[src/rtl/mips_muldiv_if.sv]
// Bundle of signals between the core and the multiply/divide unit.
//   start   : operation request, sampled while busy is low
//   op      : operation select (MULT, MULTU, DIV, DIVU, MTHI, MTLO)
//   a, b    : rs / rt operands
//   busy    : unit occupied, core stalls MF/MT/mul/div
//   done    : one-cycle pulse, hi/lo updated
//   divzero : qualified by done, last divide had a zero divisor
//   hi, lo  : architectural HI/LO registers
// master = core side, slave = unit side.
interface mips_muldiv_if #(
    parameter int WIDTH = 32
);
    logic             start;
    logic [2:0]       op;
    logic [WIDTH-1:0] a;
    logic [WIDTH-1:0] b;
    logic             busy;
    logic             done;
    logic             divzero;
    logic [WIDTH-1:0] hi;
    logic [WIDTH-1:0] lo;

    modport master (
        output start, op, a, b,
        input  busy, done, divzero, hi, lo
    );

    modport slave (
        input  start, op, a, b,
        output busy, done, divzero, hi, lo
    );
endinterface

[src/rtl/mips_muldiv.sv]
// Iterative multiply/divide unit with HI/LO registers.
// Multiply is shift-add, divide is restoring, one bit per cycle on magnitudes;
// signs are applied in a final fix-up cycle.
//   clk   : clock, rising edge
//   reset : asynchronous active-high, clears all state
//   bus   : mips_muldiv_if slave (start/op/a/b in, busy/done/divzero/hi/lo out)
module mips_muldiv #(
    parameter int WIDTH = 32
) (
    input  logic           clk,
    input  logic           reset,
    mips_muldiv_if.slave   bus
);
    localparam int CW = $clog2(WIDTH);

    typedef enum logic [1:0] {IDLE, CALC, FIX} state_e;
    typedef enum logic [2:0] {
        OP_MULT  = 3'b000,
        OP_MULTU = 3'b001,
        OP_DIV   = 3'b010,
        OP_DIVU  = 3'b011,
        OP_MTHI  = 3'b100,
        OP_MTLO  = 3'b101
    } op_e;

    state_e             state;
    logic [CW-1:0]      cnt;
    // Multiply: {partial product, remaining multiplier}.
    // Divide:   {partial remainder, dividend bits shifting into quotient}.
    logic [2*WIDTH-1:0] acc;
    logic [WIDTH-1:0]   m;        // multiplicand or divisor magnitude
    logic               is_div;
    logic               neg_res;  // negate product / quotient
    logic               neg_rem;  // remainder follows dividend sign
    logic               dz;
    logic [WIDTH-1:0]   hi_r, lo_r;
    logic               busy_r, done_r, dz_r;

    assign bus.hi      = hi_r;
    assign bus.lo      = lo_r;
    assign bus.busy    = busy_r;
    assign bus.done    = done_r;
    assign bus.divzero = dz_r;

    logic               sgn_op, sa, sb;
    logic [WIDTH-1:0]   mag_a, mag_b;
    logic [WIDTH:0]     madd, shl, diff;
    logic [2*WIDTH-1:0] mul_next, div_next, prod_fix;
    logic [WIDTH-1:0]   q_fix, r_fix;

    always_comb begin
        sgn_op = (bus.op == OP_MULT) || (bus.op == OP_DIV);
        sa     = sgn_op & bus.a[WIDTH-1];
        sb     = sgn_op & bus.b[WIDTH-1];
        mag_a  = sa ? -bus.a : bus.a;
        mag_b  = sb ? -bus.b : bus.b;

        // Carry out of the add lands in the top bit and shifts down with the product.
        madd     = {1'b0, acc[2*WIDTH-1:WIDTH]} + (acc[0] ? {1'b0, m} : '0);
        mul_next = {madd, acc[WIDTH-1:1]};

        shl      = {acc[2*WIDTH-1:WIDTH], acc[WIDTH-1]};
        diff     = shl - {1'b0, m};
        div_next = diff[WIDTH] ? {shl[WIDTH-1:0], acc[WIDTH-2:0], 1'b0}
                               : {diff[WIDTH-1:0], acc[WIDTH-2:0], 1'b1};

        prod_fix = neg_res ? -acc : acc;
        q_fix    = neg_res ? -acc[WIDTH-1:0] : acc[WIDTH-1:0];
        r_fix    = neg_rem ? -acc[2*WIDTH-1:WIDTH] : acc[2*WIDTH-1:WIDTH];
    end

    always_ff @(posedge clk or posedge reset) begin
        if (reset) begin
            state   <= IDLE;
            cnt     <= '0;
            acc     <= '0;
            m       <= '0;
            is_div  <= 1'b0;
            neg_res <= 1'b0;
            neg_rem <= 1'b0;
            dz      <= 1'b0;
            hi_r    <= '0;
            lo_r    <= '0;
            busy_r  <= 1'b0;
            done_r  <= 1'b0;
            dz_r    <= 1'b0;
        end else begin
            done_r <= 1'b0;
            dz_r   <= 1'b0;
            case (state)
                IDLE: begin
                    if (bus.start) begin
                        case (bus.op)
                            OP_MULT, OP_MULTU: begin
                                acc     <= {{WIDTH{1'b0}}, mag_b};
                                m       <= mag_a;
                                is_div  <= 1'b0;
                                neg_res <= sa ^ sb;
                                neg_rem <= 1'b0;
                                dz      <= 1'b0;
                                cnt     <= CW'(WIDTH - 1);
                                busy_r  <= 1'b1;
                                state   <= CALC;
                            end
                            OP_DIV, OP_DIVU: begin
                                acc     <= {{WIDTH{1'b0}}, mag_a};
                                m       <= mag_b;
                                is_div  <= 1'b1;
                                neg_res <= sa ^ sb;
                                neg_rem <= sa;
                                dz      <= (bus.b == '0);
                                cnt     <= CW'(WIDTH - 1);
                                busy_r  <= 1'b1;
                                state   <= CALC;
                            end
                            OP_MTHI: hi_r <= bus.a;
                            OP_MTLO: lo_r <= bus.a;
                            default: ;
                        endcase
                    end
                end
                CALC: begin
                    acc <= is_div ? div_next : mul_next;
                    if (cnt == '0)
                        state <= FIX;
                    else
                        cnt <= cnt - 1'b1;
                end
                FIX: begin
                    if (!is_div) begin
                        {hi_r, lo_r} <= prod_fix;
                    end else if (!dz) begin
                        lo_r <= q_fix;
                        hi_r <= r_fix;
                    end
                    dz_r   <= is_div & dz;
                    done_r <= 1'b1;
                    busy_r <= 1'b0;
                    state  <= IDLE;
                end
                default: state <= IDLE;
            endcase
        end
    end
endmodule

[src/flat_wrapper.sv]
// flat-port wrapper written by rule: the top's interface ports become plain ports
module mips_muldiv_flat 
#(
    parameter int WIDTH = 32
)
  (clk, reset, bus_start, bus_op, bus_a, bus_b, bus_busy, bus_done, bus_divzero, bus_hi, bus_lo);
  mips_muldiv_if #(.WIDTH(WIDTH)) bus_i ();
  input  logic clk;
  input  logic reset;
  input wire logic [$bits(bus_i.start)-1:0] bus_start;
  input wire logic [$bits(bus_i.op)-1:0] bus_op;
  input wire logic [$bits(bus_i.a)-1:0] bus_a;
  input wire logic [$bits(bus_i.b)-1:0] bus_b;
  output wire logic [$bits(bus_i.busy)-1:0] bus_busy;
  output wire logic [$bits(bus_i.done)-1:0] bus_done;
  output wire logic [$bits(bus_i.divzero)-1:0] bus_divzero;
  output wire logic [$bits(bus_i.hi)-1:0] bus_hi;
  output wire logic [$bits(bus_i.lo)-1:0] bus_lo;
  assign bus_i.start = bus_start;
  assign bus_i.op = bus_op;
  assign bus_i.a = bus_a;
  assign bus_i.b = bus_b;
  assign bus_busy = bus_i.busy;
  assign bus_done = bus_i.done;
  assign bus_divzero = bus_i.divzero;
  assign bus_hi = bus_i.hi;
  assign bus_lo = bus_i.lo;
  mips_muldiv #(.WIDTH(WIDTH)) u_core (.clk(clk), .reset(reset), .bus(bus_i));
endmodule
[config.mk]
export PLATFORM = asap7
export DESIGN_NAME = mips_muldiv_flat
export DESIGN_NICKNAME = d
export VERILOG_FILES = /design/src/rtl/mips_muldiv_if.sv /design/src/rtl/mips_muldiv.sv /design/src/flat_wrapper.sv
export SDC_FILE = /design/constraint.sdc
export NUM_CORES = 1
export LEC_CHECK = 0
export BUFFER_PORTS_ARGS = -buffer_cell BUFx2_ASAP7_75t_R
export CAP_MARGIN = 5
export CORE_ASPECT_RATIO = 2
export CORE_MARGIN = 1.5
export CORE_UTILIZATION = 45
export CORNER = BC
export CTS_BUF_LIST = BUFx8_ASAP7_75t_R
export DETAILED_ROUTE_END_ITERATION = 8
export GPL_ROUTABILITY_DRIVEN = 1
export SLEW_MARGIN = 20
export SYNTH_ARGS = -nofsm -noshare
export SYNTH_HDL_FRONTEND = slang
export SYNTH_SLANG_ARGS = --single-unit
[constraint.sdc]
# times in ps, capacitances in fF
create_clock -name clk -period 707 [get_ports clk]
set_clock_uncertainty 20 [all_clocks]
set_input_delay 35.35 -clock clk [delete_from_list [all_inputs] [get_ports clk]]
set_output_delay 35.35 -clock clk [all_outputs]
set_load 10 [all_outputs]
=== Word-level counts from Yosys, hierarchy flattened ===
Index checks and enable logic that the tools add are counted.

* Flip-flop bits (word level): 174
* Output and inout bits: 67
* Logic and storage cells: 97
* Input port bits: 70

* Multiplexer cells: 38
* Eq/ne operators: 15
* Add/subtract/negate cells: 8
* Reductions and logical operators: 19
* Bitwise gates (word level): 4

{| class="wikitable"
|+ Operator list
! operator !! number
|-
| 32-bit 2-to-1 mux || 13
|-
| 64-bit 2-to-1 mux || 4
|-
| 64-bit case mux with 2 select lines || 2
|-
| 32-bit case mux with 2 select lines || 3
|-
| 32-bit negator || 4
|-
| 64-bit negator || 1
|-
| 32-bit by 33-bit adder with 33-bit output || 1
|-
| 33-bit by 32-bit subtractor with 33-bit output || 1
|-
| 32-bit logical NOT || 1
|-
| 5-bit 2-to-1 mux || 3
|-
| 3-bit AND reduction || 5
|-
| 4-bit AND reduction || 3
|-
| 2-bit inequality test (second input constant) || 5
|-
| 5-bit case mux with 2 select lines || 1
|-
| 1-bit case mux with 2 select lines || 4
|-
| 3-bit by 2-bit equality test with 1-bit output (second input constant) || 2
|-
| 3-bit equality test (second input constant) || 2
|-
| 2-bit 2-to-1 mux || 3
|-
| 3-bit inequality test (second input constant) || 2
|-
| 2-bit nonzero test || 3
|-
| 5-bit logical NOT || 1
|-
| 5-bit by 1-bit subtractor with 5-bit output (second input constant) || 1
|-
| 1-bit 2-to-1 mux || 4
|-
| 2-bit case mux with 2 select lines || 1
|-
| 11 further kinds || 14
|}

=== Logic depth before layout (Yosys ltp) ===
Gate-level depths: netlist of the first run.

* Word-level depth: 7
* Gate-level depth with buffers: 20
* Gate-level depth less buffers: 14

=== Worst setup path before layout of the first run ===
Ideal clock, no wire load.

* Kind: reg-to-reg
* From: register u_core.acc[0]
* To: register u_core.acc[61]
* Required time: 672.3 ps
* Cell stages (with the launch flop): 21
* Clock period less this slack: 499.3 ps
* Arrival: 464.6 ps
* Setup time: 14.7 ps
* Path slack: 207.7 ps
* Path buffers: 7
* Path through: DFFASRHQNx1 -> BUFx3 -> BUFx4f -> BUFx2 -> BUFx2 -> BUFx2 -> BUFx2 -> BUFx2 -> OR2x2 -> FAx1 -> INVx1 -> OR3x1 -> OA211x2 -> OA21x2 -> OA211x2 -> AO21x1 -> OA21x2 -> OA22x2 -> XNOR2x2 -> AO32x1 -> AO21x1

* Word-level cells in the longest chain between the ends: 4

{| class="wikitable"
|+ Ends and longest elaborated chain
! element !! RTL line !! RTL
|-
| start, declared || mips_muldiv.sv:30 || <nowiki>logic [2*WIDTH-1:0] acc;</nowiki>
|-
| start signal, assigned || mips_muldiv.sv:95 || <nowiki>acc <= {{WIDTH{1'b0}}, mag_b};</nowiki>
|-
| start signal, assigned || mips_muldiv.sv:106 || <nowiki>acc <= {{WIDTH{1'b0}}, mag_a};</nowiki>
|-
| start signal, assigned || mips_muldiv.sv:123 || <nowiki>acc <= is_div ? div_next : mul_next;</nowiki>
|-
| 32-bit 2-to-1 mux || mips_muldiv.sv:59 || <nowiki>madd = {1'b0, acc[2*WIDTH-1:WIDTH]} + (acc[0] ? {1'b0, m} : '0);</nowiki>
|-
| 32-bit by 33-bit adder with 33-bit output || mips_muldiv.sv:59 ||
|-
| 64-bit 2-to-1 mux || mips_muldiv.sv:123 ||
|-
| 64-bit case mux with 2 select lines || mips_muldiv.sv:90 || <nowiki>case (state)</nowiki>
|}

Every way passes these cells.
A chain may end at the register's enable or synchronous reset.

=== Worst setup path after layout of the first run ===
* From: register u_core.acc[32]
* To: register u_core.acc[43]

* Word-level cells in the longest chain between the ends: 4
* Elaborated cells on any way between the ends: 5
* Classes of those cells: 2 x add/sub; 3 x mux

{| class="wikitable"
|+ Ends and longest elaborated chain
! element !! RTL line !! RTL
|-
| 33-bit by 32-bit subtractor with 33-bit output || mips_muldiv.sv:63 || <nowiki>diff = shl - {1'b0, m};</nowiki>
|-
| 64-bit 2-to-1 mux || mips_muldiv.sv:64 || <nowiki>div_next = diff[WIDTH] ? {shl[WIDTH-1:0], acc[WIDTH-2:0], 1'b0}</nowiki>
|-
| 64-bit 2-to-1 mux (*) || mips_muldiv.sv:123 ||
|-
| 64-bit case mux with 2 select lines (*) || mips_muldiv.sv:90 ||
|}

Every way passes the cells marked *; elsewhere a longest branch is shown, timed or not.

==> flow_summary_export.csv, run 1 <==
group,metric,value,unit
final_layout,n_antenna_cell,0,
detailed_routing,vias,22670,
yosys,ys.flop_type,"DFFASRHQNx1",
setup_path,ff2ff_path_depth,12,
sta,hold-worst-slack,3.252,ps
setup_path,crit_type,"reg2reg",
sta,hold_violations,0,
setup_path,worstSetupEndpointType,"flop",
setup_path,worstPathRequired,737,ps
detailed_routing,drt_first_pass_iters,4,
power_and_ir_drop,power_switching,0.002386,W
power_and_ir_drop,comb_power_share,72.5,%
final_layout,fillers,3351,
sta,setup_tns,0,ps
sta,fin_crit,487.6,ps
power_and_ir_drop,powerDensity,17350,nW/um2
setup_path,cp.arrival,518,ps
detailed_routing,vias_per_cell,8.376,
detailed_routing,dr.first_iter.drc_count,519,
global_route,grt_first_pass_wirelength,12810,um
placement,io_buffer_count,136,
global_route,grt_max_degree,73,
sta,fmax,2051,MHz
detailed_routing,drc,0,
yosys,yosysTopAreaCell,"DFFASRHQNx1",
clock_network,tritoncts,"done",
power_and_ir_drop,clock_power_share,6.4,%
sta,maxSlewHeadroom,26.66,%
yosys,ys_async_sr_fraction,100.0,%
power_and_ir_drop,power_leakage,187.8,nW
setup_path,critical_path.max_fanout,24,
global_route,m4_usage,1.900,%
yosys,ys_seq_elements,174,
yosys,postSynthAreaPerCell,0.1238,um2
power_and_ir_drop,finalPower,0.005199,W
sta,setup_viol_count_final,0,
worst_hold_path,whs_path_depth,5,
final_layout,final_nets,2507,
global_route,use_m3,33.25,%
yosys,synth_area_leaders,"DFFASRHQNx1, XNOR2x2, OA211x2, AO21x1, NAND2x1",
global_route,grt_pass1_vias,20310,
yosys,yosys_warnings,1,
run_status,status,"finished clean",
global_route,gr-usage-m2,22.17,%
detailed_routing,m3_length,5257,um
worst_hold_path,min_path_type,"in2reg",
setup_path,startpoint_type,"flop",
floorplanning,initial_core_util,45.40,%
clock_network,worstSkewPairLatency,61,ps
detailed_routing,wl,9155,um
clock_network,cts-htree-levels,4,
sta,rsz0062_at_grt,"no",
yosys,synth.distinct_cells,49,
final_layout,syn2layout_area_growth,8.332,%
yosys,synthTopCellsByCount,"XNOR2x2, AO21x1, INVx1",
floorplanning,dieArea,781.6,um2
floorplanning,die_width,20.53,um
power_and_ir_drop,ir_worst_vdd,3.735,mV
clock_network,clockBufferDepth,2,
clock_network,cts_setup_buffers,0,
clock_network,clk_pin_slew,20,ps
global_route,grt-busiest-layer,"M3",
sta,final_max_slew_viol_count,0,
power_and_ir_drop,p_int,0.002813,W
detailed_routing,routed-wl-m4,571,um
yosys,synth_seq_area_share,23.84,%
yosys,syn-instance-count,2234,
floorplanning,core_area,609.4,um2
global_route,grt_usage,13.59,%
placement,hpwlAfterDp,7206,um
detailed_routing,detail_route.wl_per_cell,3.383,um
yosys,yosysMostFrequentCell,"XNOR2x2",
job,drv_cap,0,
clock_network,numCtsBuffers,17,
final_layout,fin_util,49.18,%
clock_network,cts_sinks,174,
clock_network,cts_resized,0,
floorplanning,num_rows,129,
sta,worstMarginPinSlew,234.7,ps
detailed_routing,drt-m2-wl,2506,um
clock_network,clockRootBuffer,"BUFx8",
final_layout,drive_gt1_share,45.02,%
floorplanning,die_y,38.07,um
sta,fin_crit_sh,68.97,%
global_route,grt-ovfl-total,0,
detailed_routing,antenna_left,0,
placement,gp_congestion,0.6031,
floorplanning,io_pins,137,
power_and_ir_drop,power_switching_share,45.90,%
power_and_ir_drop,seqPwrFrac,21.1,%
yosys,yosysTopAreaCellShare,23.84,%
yosys,synth.cell_area,276.7,um2
## final timing paths
path | startpoint | endpoint | slack [ps]
max | u_core.acc[32] | u_core.acc[43] | 219
min | bus_a[27] | u_core.bus.hi[27] | 3
max reg2reg | u_core.acc[32] | u_core.acc[43] | 219
min reg2reg | u_core.bus.hi[13] | u_core.bus.hi[13] | 20
max in group asynchronous | reset | u_core.acc[44] | 513
min in group asynchronous | reset | u_core.bus.hi[10] | 9
## final cells by class
class                      count  area, um2  share of cell area (%)
sequential                   174      65.96                   22.01
tap                          258      7.523                   2.510
timing repair buffer         192      14.24                   4.753
clock inverter                15      4.199                   1.401
tie                          174      7.611                   2.539
clock buffer                  17      2.974                  0.9924
inverter                     186      8.179                   2.729
multi-input combinational   1690      189.0                   63.07
## cell families after synthesis
family	share of synthesized area (%)
AOI/OAI and AO/OA	27.65
and+or+nand+nor	22.72
other	0.01581
xor gates and xnor gates	15.77
DFF	23.84
adders and majority gates	2.140
buffers and inverters	7.863
## power by group through the flow
stage	sequential [W]	combinational [W]	clock [W]
6_report	0.00110	0.00377	0.000333
5_1_grt	0.00111	0.00386	0.000346
4_1_cts	0.00109	0.00374	0.000335
3_5_place_dp	0.00110	0.00372	0
3_3_place_gp	0.00110	0.00371	0
2_1_floorplan	0.000810	0.00354	0
## placed cells by master (no fill, tap or decap), drive strengths merged, types with 22 or more instances in the layout
cell / n
AOI21: 89
OA211: 157
TIEHI: 174
MAJ: 42
OR4: 31
OR3: 87
NAND2: 161
INV: 190
OR2: 73
AND4: 30
AO21: 188
AND3: 78
DFFASRHQN: 174
NOR2: 57
AO222: 22
OA21: 134
AND2: 140
XNOR2: 252
BUF: 209
## metal layers
| metal | vias to the layer above | share of wire (%) |
|---|---|---|
| M7 | - | 0 |
| M6 | 0 | 0 |
| M5 | 0 | 8.9 |
| M4 | 275 | 6.2 |
| M3 | 1396 | 57 |
| M2 | 12990 | 27 |
| M1 | 8001 | - |
## critical path: stages, from the launching register on
cell         delay [ps]
DFFASRHQNx1          81
FAx1                 44
INVx1                13
MAJx2                24
AO211x2              22
AO21x1               21
AO21x1               25
NAND2x1              21
AO221x1              76
BUFx3                45
AND2x2               22
XNOR2x2              24
AO222x2              30
## what timing repair did
action                                  4_1_cts  5_1_grt
hold buffers                                 39        4
hold endpoints to repair                    128        5
endpoints found under the setup margin        0        0
## state kept, by name, summed over array words and instances (netlist names)
register / count
u_core.state: 2
u_core.neg_res: 1
u_core.is_div: 1
u_core.cnt: 5
u_core.dz: 1
u_core.bus.busy: 1
u_core.acc: 64
u_core.bus.divzero: 1
u_core.bus.hi: 32
u_core.neg_rem: 1
u_core.bus.lo: 32
u_core.bus.done: 1
u_core.m: 32
## per-stage QoR
step | cell area [um2] | setup WS (ps) | std cells
floorplan | 284.2 | 207.7 | 2407
finish | 299.7 | 219.4 | 2706
global placement | 289.4 | 233.0 | 2631
CTS | 299.4 | 228.7 | 2702
global route | 299.7 | 216.3 | 2706
detailed placement | 289.4 | 231.4 | 2631
No activity file was read; power rests on OpenSTA's default activity.
==> run 2: changes to the inputs <==
--- a/config.mk
+++ b/config.mk
@@ -5,6 +5,7 @@
 export SDC_FILE = /design/constraint.sdc
 export NUM_CORES = 1
 export LEC_CHECK = 0
+export ABC_AREA = 1
 export BUFFER_PORTS_ARGS = -buffer_cell BUFx2_ASAP7_75t_R
 export CAP_MARGIN = 5
 export CORE_ASPECT_RATIO = 2
==> constraint.sdc (replaced) <==
# times in ps, capacitances in fF
create_clock -name clk -period 470 [get_ports clk]
set_clock_uncertainty 20 [all_clocks]
set_input_delay 23.5 -clock clk [delete_from_list [all_inputs] [get_ports clk]]
set_output_delay 23.5 -clock clk [all_outputs]
set_load 10 [all_outputs]
==> run 2 against run 1 <==
  * Wire length is 24% higher
  * Clock-buffer cell count stayed put
  * Worst setup slack worse by 130 ps
  * Sequential share of layout area decreased by 3.8 points
  * Largest power group unchanged
  * Cell count is 32% higher
==> flow_summary_export.csv, run 2 <==
group,metric,value,unit
detailed_routing,m3_length,6346,um
final_layout,syn2layout_area_growth,9.541,%
worst_hold_path,min_path_type,"in2reg",
placement,dpl.cell_count,3407,
setup_path,cp_slowest_cell,"DFFASRHQNx1",
clock_network,clockRootBuffer,"BUFx8",
global_route,grt-busiest-layer,"M3",
floorplanning,die_y,41.35,um
setup_path,worst_r2r_endpoint,"u_core.acc[56]",
clock_network,numCtsBuffers,17,
detailed_routing,drc,0,
yosys,ys_async_sr_fraction,100.0,%
yosys,yosysTopAreaCellShare,19.94,%
sta,fin_crit_sh,81.00,%
setup_path,crit-reg2reg-launch,"u_core.acc[41]",
yosys,synth-adder-area-share,0.1631,%
setup_path,cp.arrival,400,ps
yosys,syn-instance-count,2948,
yosys,yosys_warnings,1,
placement,io_buffer_count,136,
yosys,synthTopCellsByCount,"INVx1, NOR2x1, AO21x1",
final_layout,drive_gt1_share,25.54,%
sta,worst_slack,89.32,ps
yosys,synth_comb_area_leader,"compound AO/OA/AOI/OAI gates",
placement,hpwlAfterDp,9283,um
power_and_ir_drop,power_leakage,205.1,nW
setup_path,critical_path.max_fanout,19,
global_route,use_m3,34.41,%
yosys,synth_xor_area_share,7.276,%
yosys,ys_seq_elements,174,
floorplanning,io_pins,137,
clock_network,clk_pin_slew,18,ps
clock_network,cts-htree-levels,4,
clock_network,hold_buffers,140,
setup_path,startpoint_type,"flop",
final_layout,final_nets,3356,
detailed_routing,drt_first_pass_iters,5,
detailed_routing,detail_route.wl_per_cell,3.165,um
setup_path,ff2ff_path_depth,12,
yosys,synth-compound-area-share,34.73,%
final_layout,final_cell_mix,"INVx1, NOR2x1, AO21x1",
placement,gp_congestion,0.7088,
worst_hold_path,whs_path_depth,5,
detailed_routing,dr.first_iter.drc_count,464,
yosys,synth.cell_area,330.8,um2
global_route,grt_first_pass_wirelength,15940,um
yosys,yosysMostFrequentCell,"INVx1",
setup_path,cp_common_cell,"AOI21x1",
setup_path,max_stage_delay,70,ps
final_layout,largest_register_ffs,64,
sta,worstMarginPinSlew,247.3,ps
floorplanning,core_area,727.7,um2
final_layout,post_layout_nonfiller_instances,3579,
sta,hold_violations,0,
global_route,gr-usage-m2,24.20,%
yosys,synth_area_leaders,"DFFASRHQNx1, AOI21x1, OAI21x1, NOR2x1, AO21x1",
yosys,postSynthAreaPerCell,0.1122,um2
global_route,grt_pass1_vias,25120,
yosys,synth.distinct_cells,43,
power_and_ir_drop,ir_worst_vdd,7.220,mV
clock_network,tritoncts,"done",
detailed_routing,vias_per_cell,7.769,
floorplanning,num_rows,141,
worst_hold_path,hold_start,"bus_a[4]",
floorplanning,dieArea,916.8,um2
yosys,yosysTopAreaCell,"DFFASRHQNx1",
job,drv_cap,0,
yosys,synth_seq_area_share,19.94,%
detailed_routing,vias,27800,
global_route,grt-ovfl-total,0,
sta,final_max_slew_viol_count,0,
floorplanning,die_width,22.17,um
detailed_routing,antenna_left,0,
power_and_ir_drop,powerDensity,24810,nW/um2
run_status,status,"finished clean",
clock_network,cts_sinks,174,
sta,fin_crit,380.7,ps
global_route,grt_max_degree,85,
setup_path,worstPathRequired,489,ps
yosys,synth_simple_gate_area_share,27.38,%
global_route,grt_usage,14.65,%
sta,maxSlewHeadroom,22.72,%
clock_network,cts_setup_buffers,0,
worst_hold_path,whs_endpoint,"u_core.bus.lo[4]",
setup_path,crit_type,"reg2reg",
final_layout,n_antenna_cell,0,
sta,fmax,2627,MHz
final_layout,final_common_cell,"INVx1",
setup_path,path_cells,"INVx2 > NAND2x1 > AOI21x1 > AOI21x1 > OAI21x1 > OAI21x1 > NAND2x2 > XOR2x2 > BUFx6f > AOI21x1 > AOI21x1 > OAI21x1",
sta,setup_tns,0,ps
detailed_routing,drt-m2-wl,3082,um
floorplanning,initial_core_util,45.46,%
placement,place_ws,100.6,ps
global_route,m4_usage,2.118,%
final_layout,fin_util,49.80,%
sta,setup_viol_count_final,0,
sta,rsz0062_at_grt,"no",
clock_network,clockBufferDepth,2,
detailed_routing,routed-wl-m4,699,um
clock_network,worstSkewPairLatency,56,ps
yosys,ys.flop_type,"DFFASRHQNx1",
setup_path,worstSetupEndpointType,"flop",
clock_network,cts_resized,0,
final_layout,fillers,4107,
detailed_routing,wl,11330,um
setup_path,r2r_slack,89,ps
final_layout,regMostFlops,"u_core.acc",
-- run 2: metal layers --
metal | share of wire (%) | vias to the layer above
M1 | - | 10100
M2 | 27 | 15640
M3 | 56 | 1734
M4 | 6.2 | 323
M5 | 10 | 6
M6 | 0 | 6
M7 | 0.16 | -
-- run 2: cells by family after synthesis --
kind of cell | Yosys count
compound gates | 1056
simple gates | 967
buf+inv | 597
flops | 174
xor+xnor | 150
fa+ha+maj | 3
other cells | 1
-- run 2: through the flow --
step,hold slack [ps],instance area (um2),total power (W)
finish,5.153,362.4,0.008991
global route,1.348,362.4,0.009226
CTS,0.1538,362.4,0.008921
detailed placement,19.48,345.1,0.008401
global placement,19.86,345.1,0.008356
floorplan,8.077,338.4,0.007601
-- run 2: power by group --
group          internal, W  switching (W)  total (W)
combinational      0.00269        0.00429    0.00699
clock             0.000198       0.000285   0.000483
sequential         0.00100       0.000521    0.00152
-- run 2: critical path, delay by kind of cell, from the launching register on --
kind	cells	cell delay, ps
xor+xnor	1	36
flops	1	70
simple gates	2	34
buf+inv	2	64
compound gates	7	114
-- run 2: worst max-delay path by stage --
stage,to,start,slack [ps],cells after the start
after floorplan,u_core.acc[0],reset,99,1
after global placement,u_core.acc[55],u_core.acc[0],106,17
after detailed placement,u_core.acc[56],u_core.acc[31],101,15
after CTS,u_core.acc[55],u_core.acc[0],98,17
after global routing,u_core.acc[56],u_core.acc[31],80,15
final,u_core.acc[56],u_core.acc[41],89,12
-- run 2: cell type report --
class	count	area, um2	area share, %
repair buffers	324	24.61	6.791
well taps	282	8.223	2.269
tie cells	174	7.611	2.100
inverters	417	18.76	5.178
multi-input cells	2176	230.2	63.51
flip-flops and latches	174	65.96	18.20
clock inverters	15	4.097	1.130
clock buffers	17	2.974	0.8207
==> run 3: changes to the inputs <==
--- a/config.mk
+++ b/config.mk
@@ -5,7 +5,7 @@
 export SDC_FILE = /design/constraint.sdc
 export NUM_CORES = 1
 export LEC_CHECK = 0
-export ABC_AREA = 1
+export ABC_AREA = 0
 export BUFFER_PORTS_ARGS = -buffer_cell BUFx2_ASAP7_75t_R
 export CAP_MARGIN = 5
 export CORE_ASPECT_RATIO = 2
==> constraint.sdc (replaced) <==
# times in ps, capacitances in fF
create_clock -name clk -period 385 [get_ports clk]
set_clock_uncertainty 20 [all_clocks]
set_input_delay 19.25 -clock clk [delete_from_list [all_inputs] [get_ports clk]]
set_output_delay 19.25 -clock clk [all_outputs]
set_load 10 [all_outputs]
==> run 3 against run 2 <==
  * Global-route usage decreased by 0.35 points
  * Cell count decreased by 18%
  * Worst hold slack got worse by 0.54 ps
  * Register-to-register slack got worse by 87 ps
  * Critical endpoint is now u_core.acc[62]
==> flow_summary_export.csv, run 3 (synthesis results as in run 1) <==
group,metric,value,unit
run_status,status,"finished clean",
final_layout,final_nets,2720,
detailed_routing,antenna_left,0,
global_route,grt_usage,14.30,%
power_and_ir_drop,powerDensity,31360,nW/um2
sta,fmax,2612,MHz
final_layout,largest_register_ffs,64,
clock_network,cts_sinks,174,
setup_path,path_depth,13,
sta,final_max_slew_viol_count,0,
placement,io_buffer_count,136,
final_layout,multi_input_area,189.3,um2
setup_path,cp_common_cell,"OA21x2",
final_layout,fillers,3402,
clock_network,worstSkewPairLatency,58,ps
final_layout,drive_gt1_share,49.61,%
detailed_routing,dr.first_iter.drc_count,605,
detailed_routing,drt_first_pass_iters,5,
final_layout,fin_util,52.23,%
final_layout,final_common_cell,"XNOR2x2",
final_layout,final_cell_area,318.3,um2
worst_hold_path,whs_path_depth,6,
floorplanning,dieArea,781.6,um2
sta,worstMarginPinSlew,153.0,ps
clock_network,cts-htree-levels,4,
floorplanning,core_area,609.4,um2
sta,rsz0062_at_grt,"no",
power_and_ir_drop,power_leakage,204.6,nW
clock_network,clockBufferDepth,2,
floorplanning,die_y,38.07,um
final_layout,syn2layout_area_growth,15.05,%
setup_path,worstSetupEndpointType,"flop",
global_route,grt_pass1_vias,21670,
setup_path,worst-path-buf-inv,3,
placement,hpwlAfterDp,7672,um
final_layout,seq_area,65.96,um2
detailed_routing,drc,0,
setup_path,critical-path-top-delay-family,"compound AO/OA/AOI/OAI gates",
setup_path,cp.arrival,413,ps
setup_path,ff2ff_path_depth,13,
clock_network,numCtsBuffers,17,
power_and_ir_drop,ir_worst_vdd,6.868,mV
placement,place_area,302.5,um2
floorplanning,initial_core_util,45.40,%
setup_path,startpoint_type,"flop",
setup_path,critical_path.max_fanout,20,
job,drv_cap,0,
sta,fin_crit_sh,99.43,%
global_route,grt-ovfl-total,0,
detailed_routing,wl,9567,um
worst_hold_path,min_path_type,"in2reg",
floorplanning,io_pins,137,
clock_network,clk_pin_slew,18,ps
setup_path,crit_type,"reg2reg",
final_layout,regMostFlops,"u_core.acc",
detailed_routing,detail_route.wl_per_cell,3.277,um
floorplanning,num_rows,129,
placement,gp_congestion,0.6288,
sta,hold_violations,0,
final_layout,n_antenna_cell,0,
sta,fin_crit,382.8,ps
sta,maxSlewHeadroom,52.20,%
detailed_routing,vias,23780,
floorplanning,die_width,20.53,um
setup_path,max_stage_delay,57,ps
detailed_routing,vias_per_cell,8.145,
sta,setup_viol_count_final,0,
final_layout,final_cell_mix,"XNOR2x2, BUFx2, AO21x1",
setup_path,path_cells,"BUFx6f > BUFx6f > OR5x1 > AND3x1 > BUFx3 > OR2x2 > OA21x2 > OA22x2 > OA21x2 > OA22x2 > OA21x2 > XNOR2x2 > AO222x2",
clock_network,clockRootBuffer,"BUFx8",
global_route,grt_max_degree,43,
clock_network,tritoncts,"done",
setup_path,cp_slowest_cell,"DFFASRHQNx1",
setup_path,worstPathRequired,415,ps
global_route,grt_first_pass_wirelength,13460,um
run 3: cell types whose count changed in the layout (fill, tap and decap cells not counted), sizes merged, moves of 61 or more:
| cell | before | now |
|---|---|---|
| NOR2 | 357 | 57 |
| XOR2 | 123 | 20 |
| XNOR2 | 27 | 252 |
| OR3 | 4 | 87 |
| INV | 421 | 192 |
| OA211 | 4 | 157 |
| OAI21 | 263 | 19 |
| NAND2 | 311 | 161 |
| OR2 | 12 | 73 |
| AOI21 | 285 | 89 |
| BUF | 341 | 422 |
| AO21 | 305 | 188 |
run 3: routing by layer:
metal  GRT usage (%)  routed length (um)  vias to the layer above
M7            0.2208                  16                        -
M6                 0                   0                        4
M5             8.862                 905                        4
M4             2.454                 646                      307
M3             35.00                5481                     1506
M2             22.37                2517                    13530
M1                 -                   -                     8426
run 3: timing repair:
item | in CTS | in global routing
setup buffers | 0 | 4
hold buffers | 112 | 0
endpoints found under the setup margin | 0 | 17
hold endpoints to repair | 167 | 0
gates resized for setup | 0 | 6
run 3: cell type report:
type | count | area share, %
clock buffer | 17 | 0.9344
multi-input combinational | 1690 | 59.48
sequential | 174 | 20.72
tap | 258 | 2.363
clock inverter | 15 | 1.241
inverter | 186 | 2.570
timing repair buffer | 405 | 10.30
tie | 174 | 2.391
run 3: worst paths after layout:
check / from / endpoint / slack (ps)
worst max-delay path: u_core.acc[0] / u_core.acc[62] / 2
min in group asynchronous: reset / u_core.bus.lo[16] / 8
max in group asynchronous: reset / u_core.acc[51] / 248
worst max register to register: u_core.acc[0] / u_core.acc[62] / 2
worst min register to register: u_core.bus.hi[12] / u_core.bus.hi[12] / 19
worst min-delay path: bus_a[27] / u_core.bus.hi[27] / 5
run 3: metrics by stage:
stage	TNS [ps]	hold WS (ps)	cells	power, W	setup slack (ps)
after CTS	0	0.04489	2914	0.009909	0.4064
after global placement	0	19.27	2770	0.009236	5.949
after global routing	0	0.01486	2919	0.01022	0.1963
final	0	4.608	2919	0.009982	2.213
after floorplan	-233.4	12.58	2407	0.008028	-50.34
after detailed placement	0	19.50	2770	0.009254	5.733
run 3: worst register-to-register path: stages, from the launching register on:
cell and delay, ps:
DFFASRHQNx1 57, BUFx6f 26, BUFx6f 22, OR5x1 44, AND3x1 17, BUFx3 17, OR2x2 16, OA21x2 19
OA22x2 24, OA21x2 23, OA22x2 25, OA21x2 20, XNOR2x2 19, AO222x2 30
run 3: power by group:
part           internal (W)  switching (W)  leakage [nW]
registers           0.00118       0.000410          20.6
clock network      0.000251       0.000361          4.59
logic               0.00400        0.00378           179
